[src/rtl/rfphoenix_pit_pkg.sv]
// Shared register map, CTRL layout and byte-lane merge helper for the
// rfPhoenix programmable interval timer.
package rfphoenix_pit_pkg;

  localparam logic [3:0]  OFF_CNT   = 4'h0;
  localparam logic [3:0]  OFF_MAX   = 4'h4;
  localparam logic [3:0]  OFF_ONT   = 4'h8;
  localparam logic [3:0]  OFF_CTRL  = 4'hC;

  localparam logic [11:0] ADR_ISR   = 12'h040;
  localparam logic [11:0] ADR_IER   = 12'h044;
  localparam logic [11:0] ADR_LDALL = 12'h048;

  localparam int CTRL_LD = 0;
  localparam int CTRL_CE = 1;
  localparam int CTRL_AR = 2;
  localparam int CTRL_GE = 3;

  typedef struct packed {
    logic ge;
    logic ar;
    logic ce;
    logic ld;
  } ctrl_t;

  function automatic logic [31:0] sel_merge(input logic [31:0] old_v,
                                            input logic [31:0] new_v,
                                            input logic [3:0]  sel);
    logic [31:0] res;
    res = old_v;
    for (int b = 0; b < 4; b++) begin
      if (sel[b]) res[8*b +: 8] = new_v[8*b +: 8];
    end
    return res;
  endfunction

endpackage

[src/rtl/rfphoenix_pit_if.sv]
// Wishbone responder-side bus bundle for the interval timer.
interface rfphoenix_pit_if;
  logic        cs_i;
  logic        cyc_i;
  logic        stb_i;
  logic        ack_o;
  logic        we_i;
  logic [3:0]  sel_i;
  logic [11:0] adr_i;
  logic [31:0] dat_i;
  logic [31:0] dat_o;

  modport master (output cs_i, cyc_i, stb_i, we_i, sel_i, adr_i, dat_i,
                  input  ack_o, dat_o);
  modport slave  (input  cs_i, cyc_i, stb_i, we_i, sel_i, adr_i, dat_i,
                  output ack_o, dat_o);
endinterface

[src/rtl/rfphoenix_pit_counter.sv]
// One timer channel: CNT/MAX/ONT/CTRL registers, down-count step logic,
// registered duty output and a terminal-event pulse for the ISR.
module rfphoenix_pit_counter import rfphoenix_pit_pkg::*; #(
  parameter int CBITS = 32
) (
  input  logic             clk_i,
  input  logic             rst_ni,
  input  logic             wr_max_i,
  input  logic             wr_ont_i,
  input  logic             wr_ctrl_i,
  input  logic             ld_all_i,
  input  logic [3:0]       sel_i,
  input  logic [31:0]      dat_i,
  input  logic             tick_i,
  input  logic             gate_i,
  output logic [CBITS-1:0] cnt_o,
  output logic [CBITS-1:0] max_o,
  output logic [CBITS-1:0] ont_o,
  output ctrl_t            ctrl_o,
  output logic             out_o,
  output logic             tev_o
);

  logic [CBITS-1:0] cnt_q, cnt_d;
  logic [CBITS-1:0] max_q, max_d;
  logic [CBITS-1:0] ont_q, ont_d;
  ctrl_t            ctrl_q, ctrl_d;
  logic             out_q, out_d;
  logic             ctrl_wr, load, ce_kill, step;

  assign ctrl_wr = wr_ctrl_i & sel_i[0];
  assign load    = (ctrl_wr & dat_i[CTRL_LD]) | ld_all_i;
  // Clearing CE by software cancels a step arriving on the same edge.
  assign ce_kill = ctrl_wr & ~dat_i[CTRL_CE];
  assign step    = ctrl_q.ce & ~ce_kill & ~load & tick_i & (~ctrl_q.ge | gate_i);

  always_comb begin
    max_d  = max_q;
    ont_d  = ont_q;
    ctrl_d = ctrl_q;
    cnt_d  = cnt_q;
    tev_o  = 1'b0;
    if (wr_max_i) max_d = CBITS'(sel_merge(32'(max_q), dat_i, sel_i));
    if (wr_ont_i) ont_d = CBITS'(sel_merge(32'(ont_q), dat_i, sel_i));
    if (ctrl_wr) begin
      ctrl_d.ce = dat_i[CTRL_CE];
      ctrl_d.ar = dat_i[CTRL_AR];
      ctrl_d.ge = dat_i[CTRL_GE];
    end
    ctrl_d.ld = 1'b0;
    if (load) begin
      cnt_d = max_q;
    end else if (step) begin
      if (cnt_q != '0) begin
        cnt_d = cnt_q - CBITS'(1);
      end else begin
        tev_o = 1'b1;
        if (ctrl_q.ar) cnt_d = max_q;
        else           ctrl_d.ce = 1'b0;
      end
    end
    out_d = ctrl_q.ce & (cnt_q <= ont_q);
  end

  always_ff @(posedge clk_i or negedge rst_ni) begin
    if (!rst_ni) begin
      cnt_q  <= '0;
      max_q  <= '0;
      ont_q  <= '0;
      ctrl_q <= '0;
      out_q  <= 1'b0;
    end else begin
      cnt_q  <= cnt_d;
      max_q  <= max_d;
      ont_q  <= ont_d;
      ctrl_q <= ctrl_d;
      out_q  <= out_d;
    end
  end

  assign cnt_o  = cnt_q;
  assign max_o  = max_q;
  assign ont_o  = ont_q;
  assign ctrl_o = ctrl_q;
  assign out_o  = out_q;

endmodule

[src/rtl/rfphoenix_pit.sv]
// Four-channel interval timer Wishbone responder: bus decode, ack/read
// registers, ISR/IER, gate synchronizers and the per-channel counters.
module rfphoenix_pit import rfphoenix_pit_pkg::*; #(
  parameter int NTIMER = 4,
  parameter int CBITS  = 32
) (
  input  logic              clk_i,
  input  logic              rst_ni,
  rfphoenix_pit_if.slave    bus,
  input  logic [NTIMER-1:0] tick_i,
  input  logic [NTIMER-1:0] gate_i,
  output logic [NTIMER-1:0] out_o,
  output logic              irq_o
);

  logic              ack_q, ack_d;
  logic [31:0]       dat_q, dat_d;
  logic [NTIMER-1:0] g1_q, g1_d, g2_q, g2_d;
  logic [NTIMER-1:0] isr_q, isr_d, ier_q, ier_d;
  logic              irq_q, irq_d;
  logic [NTIMER-1:0] tev, wr_max, wr_ont, wr_ctrl, ld_all;
  logic              req, wr, base_ok;
  logic [31:0]       rdata;
  logic [CBITS-1:0]  cnt_rd [NTIMER];
  logic [CBITS-1:0]  max_rd [NTIMER];
  logic [CBITS-1:0]  ont_rd [NTIMER];
  ctrl_t             ctrl_rd [NTIMER];

  // A held strobe re-qualifies only after ack drops, giving 1,0,1 acks.
  assign req     = bus.cs_i & bus.cyc_i & bus.stb_i & ~ack_q;
  assign wr      = req & bus.we_i;
  assign base_ok = (bus.adr_i[11:8] == 4'h0) && (bus.adr_i[1:0] == 2'b00);

  always_comb begin
    wr_max  = '0;
    wr_ont  = '0;
    wr_ctrl = '0;
    ld_all  = '0;
    for (int n = 0; n < NTIMER; n++) begin
      if (wr && base_ok && bus.adr_i[7:4] == 4'(n)) begin
        wr_max[n]  = (bus.adr_i[3:0] == OFF_MAX);
        wr_ont[n]  = (bus.adr_i[3:0] == OFF_ONT);
        wr_ctrl[n] = (bus.adr_i[3:0] == OFF_CTRL);
      end
      if (wr && bus.adr_i == ADR_LDALL && bus.sel_i[0]) ld_all[n] = bus.dat_i[n];
    end
  end

  always_comb begin
    rdata = '0;
    if (base_ok) begin
      for (int n = 0; n < NTIMER; n++) begin
        if (bus.adr_i[7:4] == 4'(n)) begin
          case (bus.adr_i[3:0])
            OFF_CNT:  rdata = 32'(cnt_rd[n]);
            OFF_MAX:  rdata = 32'(max_rd[n]);
            OFF_ONT:  rdata = 32'(ont_rd[n]);
            OFF_CTRL: rdata = 32'(ctrl_rd[n]);
            default:  rdata = '0;
          endcase
        end
      end
    end
    if (bus.adr_i == ADR_ISR) rdata = 32'(isr_q);
    if (bus.adr_i == ADR_IER) rdata = 32'(ier_q);
  end

  always_comb begin
    ack_d = req;
    dat_d = (req & ~bus.we_i) ? rdata : '0;
    g1_d  = gate_i;
    g2_d  = g1_q;
    ier_d = ier_q;
    isr_d = isr_q;
    if (wr && bus.adr_i == ADR_IER && bus.sel_i[0]) ier_d = bus.dat_i[NTIMER-1:0];
    if (wr && bus.adr_i == ADR_ISR && bus.sel_i[0]) isr_d = isr_q & ~bus.dat_i[NTIMER-1:0];
    // Hardware set is applied last so it beats a same-edge clear.
    isr_d = isr_d | tev;
    irq_d = |(isr_q & ier_q);
  end

  always_ff @(posedge clk_i or negedge rst_ni) begin
    if (!rst_ni) begin
      ack_q <= 1'b0;
      dat_q <= '0;
      g1_q  <= '0;
      g2_q  <= '0;
      isr_q <= '0;
      ier_q <= '0;
      irq_q <= 1'b0;
    end else begin
      ack_q <= ack_d;
      dat_q <= dat_d;
      g1_q  <= g1_d;
      g2_q  <= g2_d;
      isr_q <= isr_d;
      ier_q <= ier_d;
      irq_q <= irq_d;
    end
  end

  for (genvar n = 0; n < NTIMER; n++) begin : g_ch
    rfphoenix_pit_counter #(.CBITS(CBITS)) u_counter (
      .clk_i     (clk_i),
      .rst_ni    (rst_ni),
      .wr_max_i  (wr_max[n]),
      .wr_ont_i  (wr_ont[n]),
      .wr_ctrl_i (wr_ctrl[n]),
      .ld_all_i  (ld_all[n]),
      .sel_i     (bus.sel_i),
      .dat_i     (bus.dat_i),
      .tick_i    (tick_i[n]),
      .gate_i    (g2_q[n]),
      .cnt_o     (cnt_rd[n]),
      .max_o     (max_rd[n]),
      .ont_o     (ont_rd[n]),
      .ctrl_o    (ctrl_rd[n]),
      .out_o     (out_o[n]),
      .tev_o     (tev[n])
    );
  end

  assign bus.ack_o = ack_q;
  assign bus.dat_o = dat_q;
  assign irq_o     = irq_q;

endmodule

[src/flat_wrapper.sv]
// flat-port wrapper written by rule: the top's interface ports become plain ports
module rfphoenix_pit_flat import rfphoenix_pit_pkg::*;
#(
  parameter int NTIMER = 4,
  parameter int CBITS  = 32
)
  (clk_i, rst_ni, tick_i, gate_i, out_o, irq_o, bus_cs_i, bus_cyc_i, bus_stb_i, bus_we_i, bus_sel_i, bus_adr_i, bus_dat_i, bus_ack_o, bus_dat_o);
  rfphoenix_pit_if bus_i ();
  input  logic clk_i;
  input  logic rst_ni;
  input  logic [NTIMER-1:0] tick_i;
  input  logic [NTIMER-1:0] gate_i;
  output logic [NTIMER-1:0] out_o;
  output logic irq_o;
  input wire logic [$bits(bus_i.cs_i)-1:0] bus_cs_i;
  input wire logic [$bits(bus_i.cyc_i)-1:0] bus_cyc_i;
  input wire logic [$bits(bus_i.stb_i)-1:0] bus_stb_i;
  input wire logic [$bits(bus_i.we_i)-1:0] bus_we_i;
  input wire logic [$bits(bus_i.sel_i)-1:0] bus_sel_i;
  input wire logic [$bits(bus_i.adr_i)-1:0] bus_adr_i;
  input wire logic [$bits(bus_i.dat_i)-1:0] bus_dat_i;
  output wire logic [$bits(bus_i.ack_o)-1:0] bus_ack_o;
  output wire logic [$bits(bus_i.dat_o)-1:0] bus_dat_o;
  assign bus_i.cs_i = bus_cs_i;
  assign bus_i.cyc_i = bus_cyc_i;
  assign bus_i.stb_i = bus_stb_i;
  assign bus_i.we_i = bus_we_i;
  assign bus_i.sel_i = bus_sel_i;
  assign bus_i.adr_i = bus_adr_i;
  assign bus_i.dat_i = bus_dat_i;
  assign bus_ack_o = bus_i.ack_o;
  assign bus_dat_o = bus_i.dat_o;
  rfphoenix_pit #(.NTIMER(NTIMER), .CBITS(CBITS)) u_core (.clk_i(clk_i), .rst_ni(rst_ni), .bus(bus_i), .tick_i(tick_i), .gate_i(gate_i), .out_o(out_o), .irq_o(irq_o));
endmodule
[config.mk]
export PLATFORM = asap7
export DESIGN_NAME = rfphoenix_pit_flat
export DESIGN_NICKNAME = d
export VERILOG_FILES = /design/src/rtl/rfphoenix_pit_pkg.sv /design/src/rtl/rfphoenix_pit_if.sv /design/src/rtl/rfphoenix_pit_counter.sv /design/src/rtl/rfphoenix_pit.sv /design/src/flat_wrapper.sv
export SDC_FILE = /design/constraint.sdc
export NUM_CORES = 1
export LEC_CHECK = 0
export BUFFER_PORTS_ARGS = -buffer_cell BUFx4_ASAP7_75t_R
export CAP_MARGIN = 40
export CORE_UTILIZATION = 60
export CORNER = BC
export CTS_CLUSTER_DIAMETER = 20
export CTS_CLUSTER_SIZE = 28
export DETAILED_ROUTE_END_ITERATION = 10
export HOLD_SLACK_MARGIN = 6.0
export PLACE_DENSITY = 0.9
export SLEW_MARGIN = 20
export SYNTH_ARGS = -nofsm -noshare
export SYNTH_HDL_FRONTEND = slang
export SYNTH_HIERARCHICAL = 1
export SYNTH_MINIMUM_KEEP_SIZE = 0
export SYNTH_SLANG_ARGS = --single-unit
export TNS_END_PERCENT = 20
[constraint.sdc]
# times in ps, capacitances in fF
create_clock -name clk_i -period 340 [get_ports clk_i]
set_input_delay 17 -clock clk_i [delete_from_list [all_inputs] [get_ports clk_i]]
set_output_delay 17 -clock clk_i [all_outputs]
set_load 2 [all_outputs]
After elaboration in Yosys (flattened, before gate mapping):

Cells that the tools add are included.

* register bits after elaboration: 450
* output and inout port bits: 38
* word-level logic and storage cells: 282

* add/subtract/negate cells: 4
* magnitude comparators: 4
* equality and inequality tests: 9
* multiplexer cells: 77
* bitwise operators: 64
* reductions and logical operators: 65

Operator list (count)
* $mux W32: 24
* $pmux W32 S4: 4
* $le A32 B32 Y1: 4
* $reduce_bool A32 Y1: 4
* $sub A32 B1 Y32 const B: 4
* $reduce_and A2 Y1: 36
* $mux W1: 48
* $and A1 B1 Y1: 37
* $eq A12 B7 Y1 const B: 3
* $not A1 Y1: 15
* $logic_and A1 B1 Y1: 12
* $logic_not A4 Y1: 3
* $reduce_bool A3 Y1: 4
* $and A4 B4 Y4: 2
* $eq A4 B2 Y1 const B: 2
* $eq A4 B4 Y1 const B: 2
* $or A1 B1 Y1: 8
* $reduce_bool A2 Y1: 4
* $eq A4 B1 Y1 const B: 1
* $eq A4 B3 Y1 const B: 1
* $mux W4: 1
* $not A4 Y4: 1
* $or A4 B4 Y4: 1
* $reduce_or A4 Y1: 1
* $logic_not A2 Y1: 1

Logic depth before layout (Yosys ltp):

Gate-level depths: netlist (run 1).

* depth after elaboration: 17
* mapped depth: 13
* mapped depth without buffers: 11

Hierarchy:

Netlist (run 1), hierarchy kept.

Modules (own cells, without submodules)
* rfphoenix_pit_counter (u_core.g_ch[0].u_counter ...): times used 3, cells an instance 638, area an instance 87.086 um2, seq. area each 37.908 um2
* rfphoenix_pit_counter (u_core.g_ch[3].u_counter): times used 1, cells an instance 644, area an instance 87.844 um2, seq. area each 37.908 um2
* rfphoenix_pit: times used 1, cells an instance 715, area an instance 84.885 um2, seq. area each 18.954 um2

Least setup slack after synthesis (run 1):

Ideal clock, no wire load.

* path kind: input port to flip-flop
* start point: in bus_adr_i[4]
* end point: reg u_core.g_ch[3].u_counter.cnt_q[0]
* library setup time: 14.8 ps
* arrival time: 275.7 ps
* setup slack: 49.5 ps
* stages: 12
* buffers on the path: 5
* cell sequence: BUFx2 -> AND2x2 -> BUFx2 -> BUFx2 -> AND3x1 -> AND2x2 -> AO21x1 -> OR5x1 -> OAI21x1 -> BUFx6f -> BUFx2 -> OA211x2

* longest elaborated chain between the ends: 12
* elaborated cells between the ends (all ways): 21

RTL lines
* start, declared: RTL line flat_wrapper.sv:20 `input wire logic [$bits(bus_i.adr_i)-1:0] bus_adr_i;`
* $eq A4 B2 Y1 *: RTL line rfphoenix_pit.sv:40 `if (wr && base_ok && bus.adr_i[7:4] == 4'(n)) begin`
* $logic_and A1 B1 Y1 *: RTL line rfphoenix_pit.sv:40
* $mux W1 *: RTL line rfphoenix_pit.sv:40
* net u_core.wr_ctrl[3]: RTL line rfphoenix_pit.sv:21 `logic [NTIMER-1:0] tev, wr_max, wr_ont, wr_ctrl, ld_all;`
* $and A1 B1 Y1 *: RTL line rfphoenix_pit_counter.sv:31 `assign ctrl_wr = wr_ctrl_i & sel_i[0];`
* $and A1 B1 Y1, on equally long branches: RTL line rfphoenix_pit_counter.sv:34, rfphoenix_pit_counter.sv:32
* $not A1 Y1 / $or A1 B1 Y1 (equally long branches): RTL line rfphoenix_pit_counter.sv:35, rfphoenix_pit_counter.sv:32
* $and A1 B1 Y1 / $not A1 Y1 (equally long branches): RTL line rfphoenix_pit_counter.sv:35 `assign step = ctrl_q.ce & ~ce_kill & ~load & tick_i & (~ctrl_q.ge | gate_i);`
* $and A1 B1 Y1 (3 in series): RTL line rfphoenix_pit_counter.sv:35
* $reduce_bool A2 Y1 (no source line)
* $reduce_and A2 Y1 (no source line)
* end signal, assigned: RTL line rfphoenix_pit_counter.sv:73 `cnt_q <= cnt_d;`
* end, declared: RTL line rfphoenix_pit_counter.sv:24 `logic [CBITS-1:0] cnt_q, cnt_d;`

Mark *: on every way through the listed nets, which the timed path passes. The rest lies on a longest branch.
A chain may end at the register's enable or synchronous reset.

Worst setup path in the final report (run 1):

* start point: reg u_core.ack_q, in the netlist u_core/bus.ack_o
* end point: reg u_core.g_ch[3].u_counter.cnt_q[31]

* longest elaborated chain between the ends: 15
* elaborated cells between the ends (all ways): 23

RTL lines
* start, declared: RTL line rfphoenix_pit.sv:16 `logic ack_q, ack_d;`
* start signal, assigned: RTL line rfphoenix_pit.sv:92 `ack_q <= ack_d;`
* $not A1 Y1 *: RTL line rfphoenix_pit.sv:30 `assign req = bus.cs_i & bus.cyc_i & bus.stb_i & ~ack_q;`
* $and A1 B1 Y1 *: RTL line rfphoenix_pit.sv:30
* $and A1 B1 Y1 *: RTL line rfphoenix_pit.sv:31 `assign wr = req & bus.we_i;`
* $logic_and A1 B1 Y1 * (2 in series): RTL line rfphoenix_pit.sv:40
* $mux W1 *: RTL line rfphoenix_pit.sv:40
* net u_core.wr_ctrl[3]: RTL line rfphoenix_pit.sv:21
* $and A1 B1 Y1 *: RTL line rfphoenix_pit_counter.sv:31
* $and A1 B1 Y1, on equally long branches: RTL line rfphoenix_pit_counter.sv:34, rfphoenix_pit_counter.sv:32
* $not A1 Y1 / $or A1 B1 Y1 (equally long branches): RTL line rfphoenix_pit_counter.sv:35, rfphoenix_pit_counter.sv:32
* $and A1 B1 Y1 / $not A1 Y1 (equally long branches): RTL line rfphoenix_pit_counter.sv:35
* $and A1 B1 Y1 (3 in series): RTL line rfphoenix_pit_counter.sv:35
* $reduce_bool A2 Y1 (no source line)
* $reduce_and A2 Y1 (no source line)

Marked as above.

==> results of run 1 <==
[worst min path at each step]
stage                         start                                  to
after floorplan              rst_ni                    u_core/bus.ack_o
after global placement    gate_i[3]                      u_core/g1_q[3]
after detailed placement  gate_i[0]                      u_core/g1_q[0]
after CTS                    rst_ni                 u_core/bus.dat_o[3]
after global routing         rst_ni  u_core/g_ch[0].u_counter/cnt_o[19]
final                        rst_ni                        u_core/irq_o
[metal layers]
metal,vias up,part of all wire,global-route usage
M7,-,0,0.0001343
M6,0,0.0030,0
M5,48,0.039,0.03841
M4,533,0.24,0.09162
M3,5086,0.47,0.3636
M2,19372,0.24,0.3962
M1,12264,-,-
[final cells by class]
cell class,count,share of cell area
Multi-Input combinational cell,2112,0.4676
Sequential cell,450,0.3580
Timing Repair Buffer,311,0.05967
Inverter,473,0.04351
Tie cell,454,0.04168
Tap cell,248,0.01518
Clock buffer,21,0.01322
Clock inverter,1,0.001163
[metrics by stage]
| step | worst slack [ps] | instances | hold WS, ps | util | area, sq um |
|---|---|---|---|---|---|
| 2_1_floorplan | 49.55 | 3718 | 0.09650 | - | 453.5 |
| 3_3_place_gp | 12.33 | 3921 | 23.23 | 0.6414 | 460.1 |
| 3_5_place_dp | 12.61 | 3921 | 23.32 | 0.6414 | 460.1 |
| 4_1_cts | 18.29 | 4069 | 6.370 | 0.6637 | 476.2 |
| 5_1_grt | 4.769 | 4070 | 6.506 | 0.6642 | 476.5 |
| 6_report | 7.176 | 4070 | 5.328 | 0.6642 | 476.5 |
[Yosys cell counts (all sizes together) (10+ instances only)]
cell type and instances:
AND2 178, AND3 386, AND4 56, AND5 18, AO21 523, AO22 110, AO221 87, AO222 18
AO32 101, AOI21 43, AOI22 31, AOI221 10, BUF 229, DFFASRHQN 450, INV 473, MAJ 13
NAND2 106, NOR2 34, OA21 78, OA211 59, OAI21 46, OAI22 33, OR2 18, OR3 34
XNOR2 87
[sequential cells by signal (all words and copies together), names as in the netlist]
name and count:
u_core/g_ch.u_counter/cnt_o 128, u_core/g_ch.u_counter/max_o 128, u_core/g_ch.u_counter/ont_o 128, u_core/bus.dat_o 32, u_core/g_ch.u_counter/ctrl_o 12, u_core/g1_q 4, u_core/g2_q 4, u_core/g_ch.u_counter/out_o 4
u_core/ier_q 4, u_core/isr_q 4, u_core/bus.ack_o 1, u_core/irq_o 1
[what timing repair did]
action | in CTS | in global routing
resized for setup | 0 | 0
setup endpoints to repair | 0 | 0
hold endpoints to repair | 669 | 0
hold buffers | 126 | 0
[logic make-up (layout without fill, tap and decap cells)]
logic type / count (synthesis) / count (layout) / share of synthesized area
compound gates: 1161 / 1161 / 0.2965
flops: 450 / 450 / 0.3931
xor+xnor: 90 / 90 / 0.03326
fa+ha+maj: 13 / 13 / 0.003931
other cells: 9 / 454 / 0.0009071
buf+inv: 702 / 806 / 0.09282
simple gates: 848 / 848 / 0.1795
[worst max-delay path, stage by stage (launching register included)]
cell	delay [ps]
DFFASRHQNx1	44
AND4x1	39
AND4x1	42
AND3x1	32
AND2x2	21
AO21x1	18
OR5x1	24
OA21x2	48
OA21x2	28
OR2x2	14
[where the power goes]
part / leakage, nW / total, W / switching [W] / internal, W
clock: 6.66 / 0.00122 / 0.000684 / 0.000537
sequential: 47.4 / 0.00156 / 0.000179 / 0.00138
combinational: 215 / 0.00104 / 0.000553 / 0.000490
total: 269 / 0.00382 / 0.00141 / 0.00240
==> results.md, run 1 <==
- Clock slew seen by the registers of the worst setup and hold paths: approximately 20 ps
- Required time worst endpoint: approximately 400 ps
- CTS H-Tree Depth: 1
- Total standard cell area after synthesis: about 430 sq um
- Starting Density: 0.6050
- Critical Path Fanout Max: 22
- Detailed router's first-iteration violation count: between 1000 and 1500
- Yosys Warn Count: 37
- Ranking of synthesized cells by area: DFFASRHQNx1 (39%), AO21x1 (10%), AND3x1 (7.8%)
- Final Hold Violating Endpoints: 0
- Routed via count: 37303
- Filler cell count in the final layout: 3553
- Main synth FF type: DFFASRHQNx1
- Antenna diodes: 0
- Number of buffers between clock root and the deepest sink: 3
- Maximum VDD drop: 6.937 mV
- Depth of the most critical reg-to-reg path: 9
- First-pass iteration count of the detailed router: 6
- Outcome: finished clean
- Overall overflow remaining after global route: 0
- Buffer cell driving the clock tree root: BUFx8
- I/O pins: 100
- Highest-count cells in the layout ignoring fill and taps: AO21x1 (505), INVx1 (471), DFFASRHQNx1 (450), TIEHIx1 (450), AND3x1 (385)
- Insertion delay of the later-clocked pin in the worst-skew pair: 76 ps
- Setup-violating endpoint count in the final report: 0
- Mean Syn Cell Area: approximately 0.13 sq um
- Hold Path Class: in2async
- Seq cells post-synth: 450
- Post-synth top area share: 0.3931
- Wire length of the first global-routing pass: approximately 19000 um
- DR vias/cell: slightly above 9
- Wire length on M2: 3186 um
- GRT Resource Usage Total: 0.1805
- TritonCTS Sinks: 450
- Std cell rows: 99
- Post CTS Setup Buffer Count: 0
- M3 routed WL: between 6000 and 7000 um
- Cell count after synthesis: ~3300
- RSZ-0062 raised after global routing: no
- Final-report max-slew violation count: 0
- Achievable clock frequency: 3005 MHz
- Final routed wire length divided by cell count: roughly 3.2 um
- Most frequent standard cell in the layout excluding fill and tap cells: AO21x1
- Detail Route M4 WL: ~3100 um
- Core area: ~720 sq um
- Area enclosed by the die boundary: between 800 and 900 sq um
- Capturing instance or port of the critical path: u_core/g_ch[3].u_counter/cnt_o[31]
- Share of the cycle needed by the critical path after routing: 0.9789
- Overall die height: approximately 29 um
- Layout overhead on the synthesized area: 9.790%
- TritonCTS clock tree: built
- Period minus WS final: about 330 ps
- Power consumption: about 0.0038 W
- Critical path origin: u_core/bus.ack_o
- Critical register-to-register path endpoint: u_core/g_ch[3].u_counter/cnt_o[31]
- Leakage power: about 270 nW
- Maxcap violations: 0
- Slew at the pin with the worst max-slew slack: approximately 230 ps
- Worst setup SP type: flop
- Share of flip-flops with an asynchronous set or reset: 1.000
- Multi-input logic area: 222.8 sq um
- Cts bufs inserted: 20
- IO buf count: between 90 and 100
- Setup Total Neg Slack: 0 ps
- Most area-hungry cell type in the Yosys netlist: DFFASRHQNx1
- Max-slew headroom at the worst pin: 0.2938
- Fraction of final layout cells with drive strength greater than 1: 0.2221
- # DRC: 0
- Vias in the first global route: approximately 31000
- Part of the Yosys area used for sequential elements: 0.3931
- Post-route antenna net violation count: 0
- Weighted congestion at the end of routability-driven global placement: around 0.66
- Final routed wirelength across all metal layers: roughly 13000 um
- CP Data Arrival Time: a little under 400 ps
- HPWL reported at the end of detailed placement: about 9000 um
- Final Skew: roughly 10 ps
- Reg2reg start: u_core/bus.ack_o
- Maximum number of pins on one net before global-route repair: 96
- Power density cells: 8017 mW/mm^2
- Seq. cell area: around 170 sq um
- Number of distinct library cells after synthesis: between 50 and 60
- Crit path kind: reg2reg
- Setup slack, reg-to-reg: ~7.2 ps
- DIE WIDTH: approximately 29 um
- Nature of the critical path endpoint: flop
- Count of nets after finishing: 3884
(Power assumes the default switching activity.)
==> run 2, diff against run 1 <==
--- a/config.mk
+++ b/config.mk
@@ -13,6 +13,7 @@
 export CTS_CLUSTER_SIZE = 28
 export DETAILED_ROUTE_END_ITERATION = 10
 export HOLD_SLACK_MARGIN = 6.0
+export MAX_ROUTING_LAYER = M5
 export PLACE_DENSITY = 0.9
 export SLEW_MARGIN = 20
 export SYNTH_ARGS = -nofsm -noshare
==> run 2 against run 1 <==
Compared with the run above: worst setup slack got worse by 5.9 ps; sequential power barely moved; count of clock-buffer cells in the layout did not move; register-to-register slack got worse by 6 ps; wire length barely moved; core utilization fell by 0.13 points; combinational power barely moved; fmax fell by 1.7%; die area did not move; worst hold slack improved by 0.22 ps; clock skew fell by 1.8 ps.
==> results.md, run 2 (same netlist as run 1, synthesis figures left out) <==
- Highest-count cells in the layout ignoring fill and taps: AO21x1 (505), INVx1 (471), DFFASRHQNx1 (450), TIEHIx1 (450), AND3x1 (385)
- Fraction of power consumed by combinational cells: 0.274 (about the same)
- Overall overflow remaining after global route: 0 (unchanged)
- Power density cells: 8040 mW/mm^2 (+0.28%)
- Wire length of the first global-routing pass: 18780 um (+0.88%)
- Detailed router's first-iteration violation count: 1565 (+14%)
- Crit path kind: reg2reg
- IO buf count: 99 (unchanged)
- Buffer cell driving the clock tree root: BUFx8
- # DRC: 0 (unchanged)
- HPWL reported at the end of detailed placement: 9065 um (+0.44%)
- GRT Resource Usage Total: 0.2360 (+0.05545)
- Maximum VDD drop: 7.371 mV (+6.3%)
- DR vias/cell: 9.210 (+0.49%)
- Cell total after placement: 3923 (+0.051%)
- Weighted congestion at the end of routability-driven global placement: 0.7495 (+13%)
- Maximum number of pins on one net before global-route repair: 94 (-2.1%)
- Routed via count: 37384 (+0.22%)
- Period minus WS final: 338.7 ps (+5.919 ps)
- Leakage power: 268.3 nW (-0.37%)
- Max-slew headroom at the worst pin: 0.2731 (-0.02067)
- TritonCTS clock tree: built
- Number of buffers between clock root and the deepest sink: 3 (unchanged)
- Internal: 0.002407 W (about the same)
- Overall die height: 28.89 um (unchanged)
- Vias in the first global route: 30857 (-0.71%)
- Area enclosed by the die boundary: 834.9 sq um (unchanged)
- Final Hold Violating Endpoints: 0 (unchanged)
- Fraction of final layout cells with drive strength greater than 1: 0.2199 (-0.002245)
- Final Skew: 8.290 ps (-1.835 ps)
- CTS H-Tree Depth: 1 (unchanged)
- DIE WIDTH: 28.89 um (unchanged)
- Count of nets after finishing: 3873 (-0.28%)
- Insertion delay of the later-clocked pin in the worst-skew pair: 75 ps (about the same)
- Required time worst endpoint: 396 ps (about the same)
- Share of power burned in the clock network: 0.319 (about the same)
- Starting Density: 0.6050 (unchanged)
- Final routed wirelength across all metal layers: 13050 um (about the same)
- First-pass iteration count of the detailed router: 5 (-1)
- RSZ-0062 raised after global routing: no
- Slew at the pin with the worst max-slew slack: 232.6 ps (+6.615 ps)
- Outcome: finished clean
- TritonCTS Sinks: 450 (unchanged)
- Layout overhead on the synthesized area: 9.568%
- I/O pins: 100 (unchanged)
- Post-route core utilization: 0.6628 (-0.001341)
- CP Data Arrival Time: 394 ps (+5 ps)
- Antenna diodes: 0 (unchanged)
- Post-route antenna net violation count: 0 (unchanged)
- Core area: 717.4 sq um (unchanged)
- Setup Total Neg Slack: 0 ps (unchanged)
- Switching power as a share of total power: 0.3704 (about the same)
- Most frequent standard cell in the layout excluding fill and tap cells: AO21x1
- Post CTS Setup Buffer Count: 0 (unchanged)
- Std cell rows: 99 (unchanged)
- Critical Path Fanout Max: 17 (-23%)
- Clock slew seen by the registers of the worst setup and hold paths: 16 ps (-4 ps)
- Worst setup SP type: flop
- Achievable clock frequency: 2952 MHz (-1.7%)
- Setup-violating endpoint count in the final report: 0 (unchanged)
- Final routed wire length divided by cell count: 3.214 um (+0.22%)
- Final instance count without filler cells: 4059 (-0.27%)
- Cts bufs inserted: 20 (unchanged)
- Share of total power in sequential cells: 0.407 (about the same)
- Final-report max-slew violation count: 0 (unchanged)
- Share of the cycle needed by the critical path after routing: 0.9963 (+0.01741)
- P_sw: 0.001416 W (about the same)
- Nature of the critical path endpoint: flop
- Hold Path Class: in2reg
- Maxcap violations: 0 (unchanged)
[run 2: critical path: stages, from the launching register on]
cell	delay, ps
DFFASRHQNx1	44
AND4x1	40
AND4x1	45
AND2x2	27
AND3x1	18
OR2x2	20
OR5x1	21
AO21x2	18
NAND2x2	23
BUFx3	28
OA21x2	16
OAI22x1	10
[run 2: cell type report]
| class | instances | area (sq um) |
|---|---|---|
| tap | 248 | 7.232 |
| multi-input combinational | 2112 | 222.8 |
| clock inverter | 1 | 0.5540 |
| fill | 3488 | 241.9 |
| inverter | 473 | 20.73 |
| sequential | 450 | 170.6 |
| clock buffer | 21 | 6.299 |
| timing repair buffer | 300 | 27.47 |
| tie | 454 | 19.86 |
[run 2: per-stage QoR]
step / setup slack, ps / hold WS (ps) / instance area, sq um / total power, W
after global routing: 0.8425 / 6.313 / 475.5 / 0.003879
after detailed placement: 13.35 / 19.40 / 460.3 / 0.002571
after floorplan: 49.55 / 0.09650 / 453.5 / 0.002387
after CTS: 15.65 / 6.747 / 475.5 / 0.003774
after global placement: 14.39 / 23.23 / 460.3 / 0.002559
final: 1.258 / 5.550 / 475.5 / 0.003823
[run 2: repair_timing]
| item | in CTS | in global routing |
|---|---|---|
| gates resized for setup | 0 | 0 |
| hold buffers | 114 | 0 |
| hold endpoints to repair | 593 | 0 |
[run 2: final timing paths]
check                                       from                                  to  slack (ps)  cells past startpoint
min in group asynchronous                 rst_ni  u_core/g_ch[1].u_counter/ont_o[19]           6                      5
worst max-delay path            u_core/bus.ack_o  u_core/g_ch[0].u_counter/cnt_o[24]           1                     11
worst max register to register  u_core/bus.ack_o  u_core/g_ch[0].u_counter/cnt_o[24]           1                     11
max in group asynchronous                 rst_ni  u_core/g_ch[1].u_counter/ont_o[15]         174                      6
worst min register to register    u_core/g1_q[0]                      u_core/g2_q[0]          31                      1
worst min-delay path                bus_sel_i[2]  u_core/g_ch[2].u_counter/max_o[22]           6                      3
[run 2: layer usage]
| layer | vias up | track usage | routed length (um) |
|---|---|---|---|
| M1 | 12243 | - | - |
| M2 | 19501 | 0.4226 | 3377 |
| M3 | 5216 | 0.3748 | 6370 |
| M4 | 424 | 0.06565 | 2932 |
| M5 | 0 | 0.02425 | 366 |
| M6 | 0 | - | 0 |
| M7 | - | - | 0 |
[run 2: power groups by stage]
stage | registers [W] | clock network, W | logic (W)
detailed placement | 0.00158 | 0 | 0.000986
floorplan | 0.00153 | 0 | 0.000857
global placement | 0.00158 | 0 | 0.000977
finish | 0.00155 | 0.00122 | 0.00105
global route | 0.00156 | 0.00125 | 0.00107
CTS | 0.00155 | 0.00120 | 0.00102
==> run 3, diff against run 2 <==
--- a/config.mk
+++ b/config.mk
@@ -5,6 +5,7 @@
 export SDC_FILE = /design/constraint.sdc
 export NUM_CORES = 1
 export LEC_CHECK = 0
+export ABC_AREA = 1
 export BUFFER_PORTS_ARGS = -buffer_cell BUFx4_ASAP7_75t_R
 export CAP_MARGIN = 40
 export CORE_UTILIZATION = 60
==> constraint.sdc (replaced) <==
# times in ps, capacitances in fF
create_clock -name clk_i -period 340 [get_ports clk_i]
set_input_delay 0 -clock clk_i [delete_from_list [all_inputs] [get_ports clk_i]]
set_output_delay 0 -clock clk_i [all_outputs]
set_load 2 [all_outputs]
==> run 3 against run 2 <==
Compared with the run above: the run now ends with setup timing unresolved; largest cell class unchanged; combinational power rose to 2.6 times the previous value; synthesized area up 9.1%; sequential power up 51%; highest routed layer unchanged; critical path type unchanged; non-clock buffer count up 198.
==> results.md, run 3 <==
- Cts bufs inserted: 20 (unchanged)
- Most area-hungry cell type in the Yosys netlist: DFFASRHQNx1
- Outcome: finished, violations left
- Violated checks: setup timing
- Hold Path Class: in2reg
- Clock slew seen by the registers of the worst setup and hold paths: 24 ps (+8 ps)
- Worst path slowest cell: DFFASRHQNx1
- Overall overflow remaining after global route: 0 (unchanged)
- GRT Resource Usage Total: 0.2123 (-0.02367)
- Seq. cell area: 170.6 sq um (unchanged)
- Ranking of synthesized cells by area: DFFASRHQNx1 (36%), NOR2x1 (10%), AOI21x1 (8.9%)
- Nature of the critical path endpoint: flop
- Max-slew headroom at the worst pin: 0.3395 (+0.06643)
- Worst hold slack: 7.440 ps (+1.889 ps)
- HPWL reported at the end of detailed placement: 8850 um (-2.4%)
- Share of flip-flops with an asynchronous set or reset: 1.000 (unchanged)
- Main synth FF type: DFFASRHQNx1
- Leakage power: 317.0 nW (+18%)
- Vias in the first global route: 32337 (+4.8%)
- Maximum number of pins on one net before global-route repair: 110 (+17%)
- CP Data Arrival Time: 410 ps (+15 ps)
- Post-synth top area share: 0.3602 (-0.03282)
- Area of all placed cells without fillers: 534.9 sq um (+12%)
- Mean Syn Cell Area: 0.1277 sq um (-3.7%)
- First-pass iteration count of the detailed router: 5 (unchanged)
- Achievable clock frequency: 2883 MHz (-2.3%)
- Worst setup SP type: flop
- CP delay by family, top: simple AND/OR/NAND/NOR gates
- Cell count after synthesis: 3708 (+13%)
- Core area: 779.4 sq um (+8.6%)
- Weighted congestion at the end of routability-driven global placement: 0.7302 (-2.6%)
- Placement Cell Area: 504.9 sq um (+9.7%)
- Power consumption: 0.006280 W (+64%)
- Worst-case setup margin in the final layout: -6.819 ps (-8.077 ps)
- Total standard cell area after synthesis: 473.5 sq um (+9.1%)
- Insertion delay of the later-clocked pin in the worst-skew pair: 76 ps (about the same)
- Power density cells: 11740 mW/mm^2 (+46%)
- Worst slack, placed: 21.92 ps (+8.572 ps)
- Count of nets after finishing: 4552 (+18%)
- Yosys Warn Count: 37 (unchanged)
- Multi-input logic area: 263.2 sq um (+18%)
- Wire length of the first global-routing pass: 18430 um (-1.9%)
- Critical Path Fanout Max: 38 (+21)
- Final routed wirelength across all metal layers: 12460 um (-4.5%)
- Overall die height: 30.09 um (+4.1%)
- RSZ-0062 raised after global routing: yes
- Most frequent cells after synthesis: NOR2x1 (564), INVx1 (535), DFFASRHQNx1 (450)
- Maxcap violations: 0 (unchanged)
- Final Hold Violating Endpoints: 0 (unchanged)
- Maximum VDD drop: 7.989 mV (+8.4%)
- Final-report max-slew violation count: 0 (unchanged)
- # DRC: 0 (unchanged)
- Most prevalent standard cell on the critical path: NAND2x2
- Highest-count cells in the layout ignoring fill and taps: NOR2x1 (563), INVx1 (534), DFFASRHQNx1 (450), TIEHIx1 (450), AO21x1 (426)
- Required time worst endpoint: 403 ps (+7 ps)
- Layout overhead on the synthesized area: 12.97%
- Critical Path, Cell by Cell: NAND2x1 -> NOR2x1 -> NAND2x2 -> NOR2x2 -> NAND2x2 -> NOR2x1 -> NAND2x2 -> NOR2x2 -> NAND2x2 -> NAND2x1 -> BUFx6f -> AND2x2 -> AOI21x1 -> AOI21x1
- Seq cells post-synth: 450 (unchanged)
- Routed via count: 37273 (-0.30%)
- Detailed router's first-iteration violation count: 987 (-37%)
- Post-route core utilization: 0.6863 (+0.02350)
- Number of buffers between clock root and the deepest sink: 3 (unchanged)
- Antenna diodes: 0 (unchanged)
- Share of the cycle needed by the critical path after routing: 1.020 (+0.02376)
- TritonCTS Sinks: 450 (unchanged)
- Period minus WS final: 346.8 ps (+8.077 ps)
- Fraction of final layout cells with drive strength greater than 1: 0.1891 (-0.03080)
- Setup slack, reg-to-reg: -7 ps (-8 ps)
- DIE WIDTH: 30.09 um (+4.1%)
- Maximum cell stage delay along the critical path: 52 ps (+7 ps)
- Post-route antenna net violation count: 0 (unchanged)
- Most frequent cell after synthesis: NOR2x1
- CTS H-Tree Depth: 1 (unchanged)
- IO buf count: 99 (unchanged)
- TritonCTS clock tree: built
- Std cell rows: 103 (+4.0%)
- Final Skew: 9.781 ps (+1.490 ps)
- DR vias/cell: 7.850 (-15%)
- Starting Density: 0.6076 (+0.002591)
- Filler cell count in the final layout: 3796 (+8.8%)
- Final routed wire length divided by cell count: 2.625 um (-18%)
- Buffer cell driving the clock tree root: BUFx8
- Area enclosed by the die boundary: 905.5 sq um (+8.5%)
- Crit path kind: reg2reg
- I/O pins: 100 (unchanged)
- Sum of buffers and inverters on the critical path: 1 (unchanged)
- Most frequent standard cell in the layout excluding fill and tap cells: NOR2x1
- Slew at the pin with the worst max-slew slack: 211.4 ps (-21.26 ps)
- Part of the Yosys area used for sequential elements: 0.3602 (-0.03282)
- Number of distinct library cells after synthesis: 41 (-24%)
- Setup-violating endpoint count in the final report: 8 (+8)
## run 3: cell count changes after synthesis, moves of 73 or more
cell / change
NOR2x1: +532
AOI21x1: +317
AND3x1: -209
NAND2x1: +206
AO32x1: -98
AND2x2: -97
AO22x1: -91
AO221x1: -82
AO21x1: -79
AOI22x1: +73
NAND3x1: +73
## run 3: cells by family (layout without fill, tap and decap cells)
| family | after synthesis | in the layout | synth area share |
|---|---|---|---|
| XOR/XNOR | 105 | 105 | 0.03556 |
| flip-flops | 450 | 450 | 0.3602 |
| buffers and inverters | 728 | 1065 | 0.08332 |
| AO/OA/AOI/OAI | 1033 | 1033 | 0.2361 |
| adder cells (fa/ha/maj) | 35 | 35 | 0.009699 |
| AND/OR/NAND/NOR | 1348 | 1348 | 0.2742 |
| other | 9 | 454 | 0.0008313 |
## run 3: cell type report
type / instances / share of cell area
multi-input cells: 2521 / 0.4920
flip-flops and latches: 450 / 0.3189
repair buffers: 498 / 0.08010
inverters: 545 / 0.04497
tie cells: 454 / 0.03712
well taps: 258 / 0.01406
clock buffers: 21 / 0.01177
clock inverters: 1 / 0.001036
## run 3: worst register-to-register path, stage by stage (launching register included)
cell and delay [ps]:
DFFASRHQNx1 52, NAND2x1 17, NOR2x1 19, NAND2x2 20, NOR2x2 15, NAND2x2 11
NOR2x1 13, NAND2x2 19, NOR2x2 14, NAND2x2 20, NAND2x1 20, BUFx6f 23
AND2x2 72, AOI21x1 11, AOI21x1 9
## run 3: per-stage QoR
step / instances / setup TNS [ps]
floorplan: 4153 / 0
global placement: 4422 / 0
detailed placement: 4423 / 0
CTS: 4730 / 0
global route: 4748 / -2.117
finish: 4748 / -42.93
## run 3: report_power, final
part | switching [W] | internal, W
combinational | 0.00153 | 0.00118
clock | 0.000691 | 0.000537
sequential | 0.000321 | 0.00202
total | 0.00254 | 0.00374
## run 3: final timing paths
check                                                        from  depth (start not counted)                                 end
worst min register to register                     u_core/g1_q[0]                          1                      u_core/g2_q[0]
worst min-delay path                                bus_dat_i[28]                          6  u_core/g_ch[0].u_counter/max_o[28]
max in group asynchronous                                  rst_ni                         12   u_core/g_ch[1].u_counter/cnt_o[7]
worst max-delay path            u_core/g_ch[2].u_counter/cnt_o[9]                         14  u_core/g_ch[2].u_counter/cnt_o[30]
min in group asynchronous                                  rst_ni                          9  u_core/g_ch[0].u_counter/cnt_o[28]
worst max register to register  u_core/g_ch[2].u_counter/cnt_o[9]                         14  u_core/g_ch[2].u_counter/cnt_o[30]
## run 3: routing by layer
metal  up-vias  wire [um]  share of wire  track usage
M1       13127          -              -            -
M2       20106       3546           0.28       0.3717
M3        3768       6333           0.51       0.3506
M4         272       2242           0.18      0.04415
M5           0        341          0.027      0.02604
M6           0          0              0            -
M7           -          0              0            -
## run 3: timing repair
item                                    CTS  global route
gates resized for setup                   0             3
hold buffers                            285             4
endpoints found under the hold margin   753            49
setup buffers                             0            11
endpoints found under the setup margin    0            24
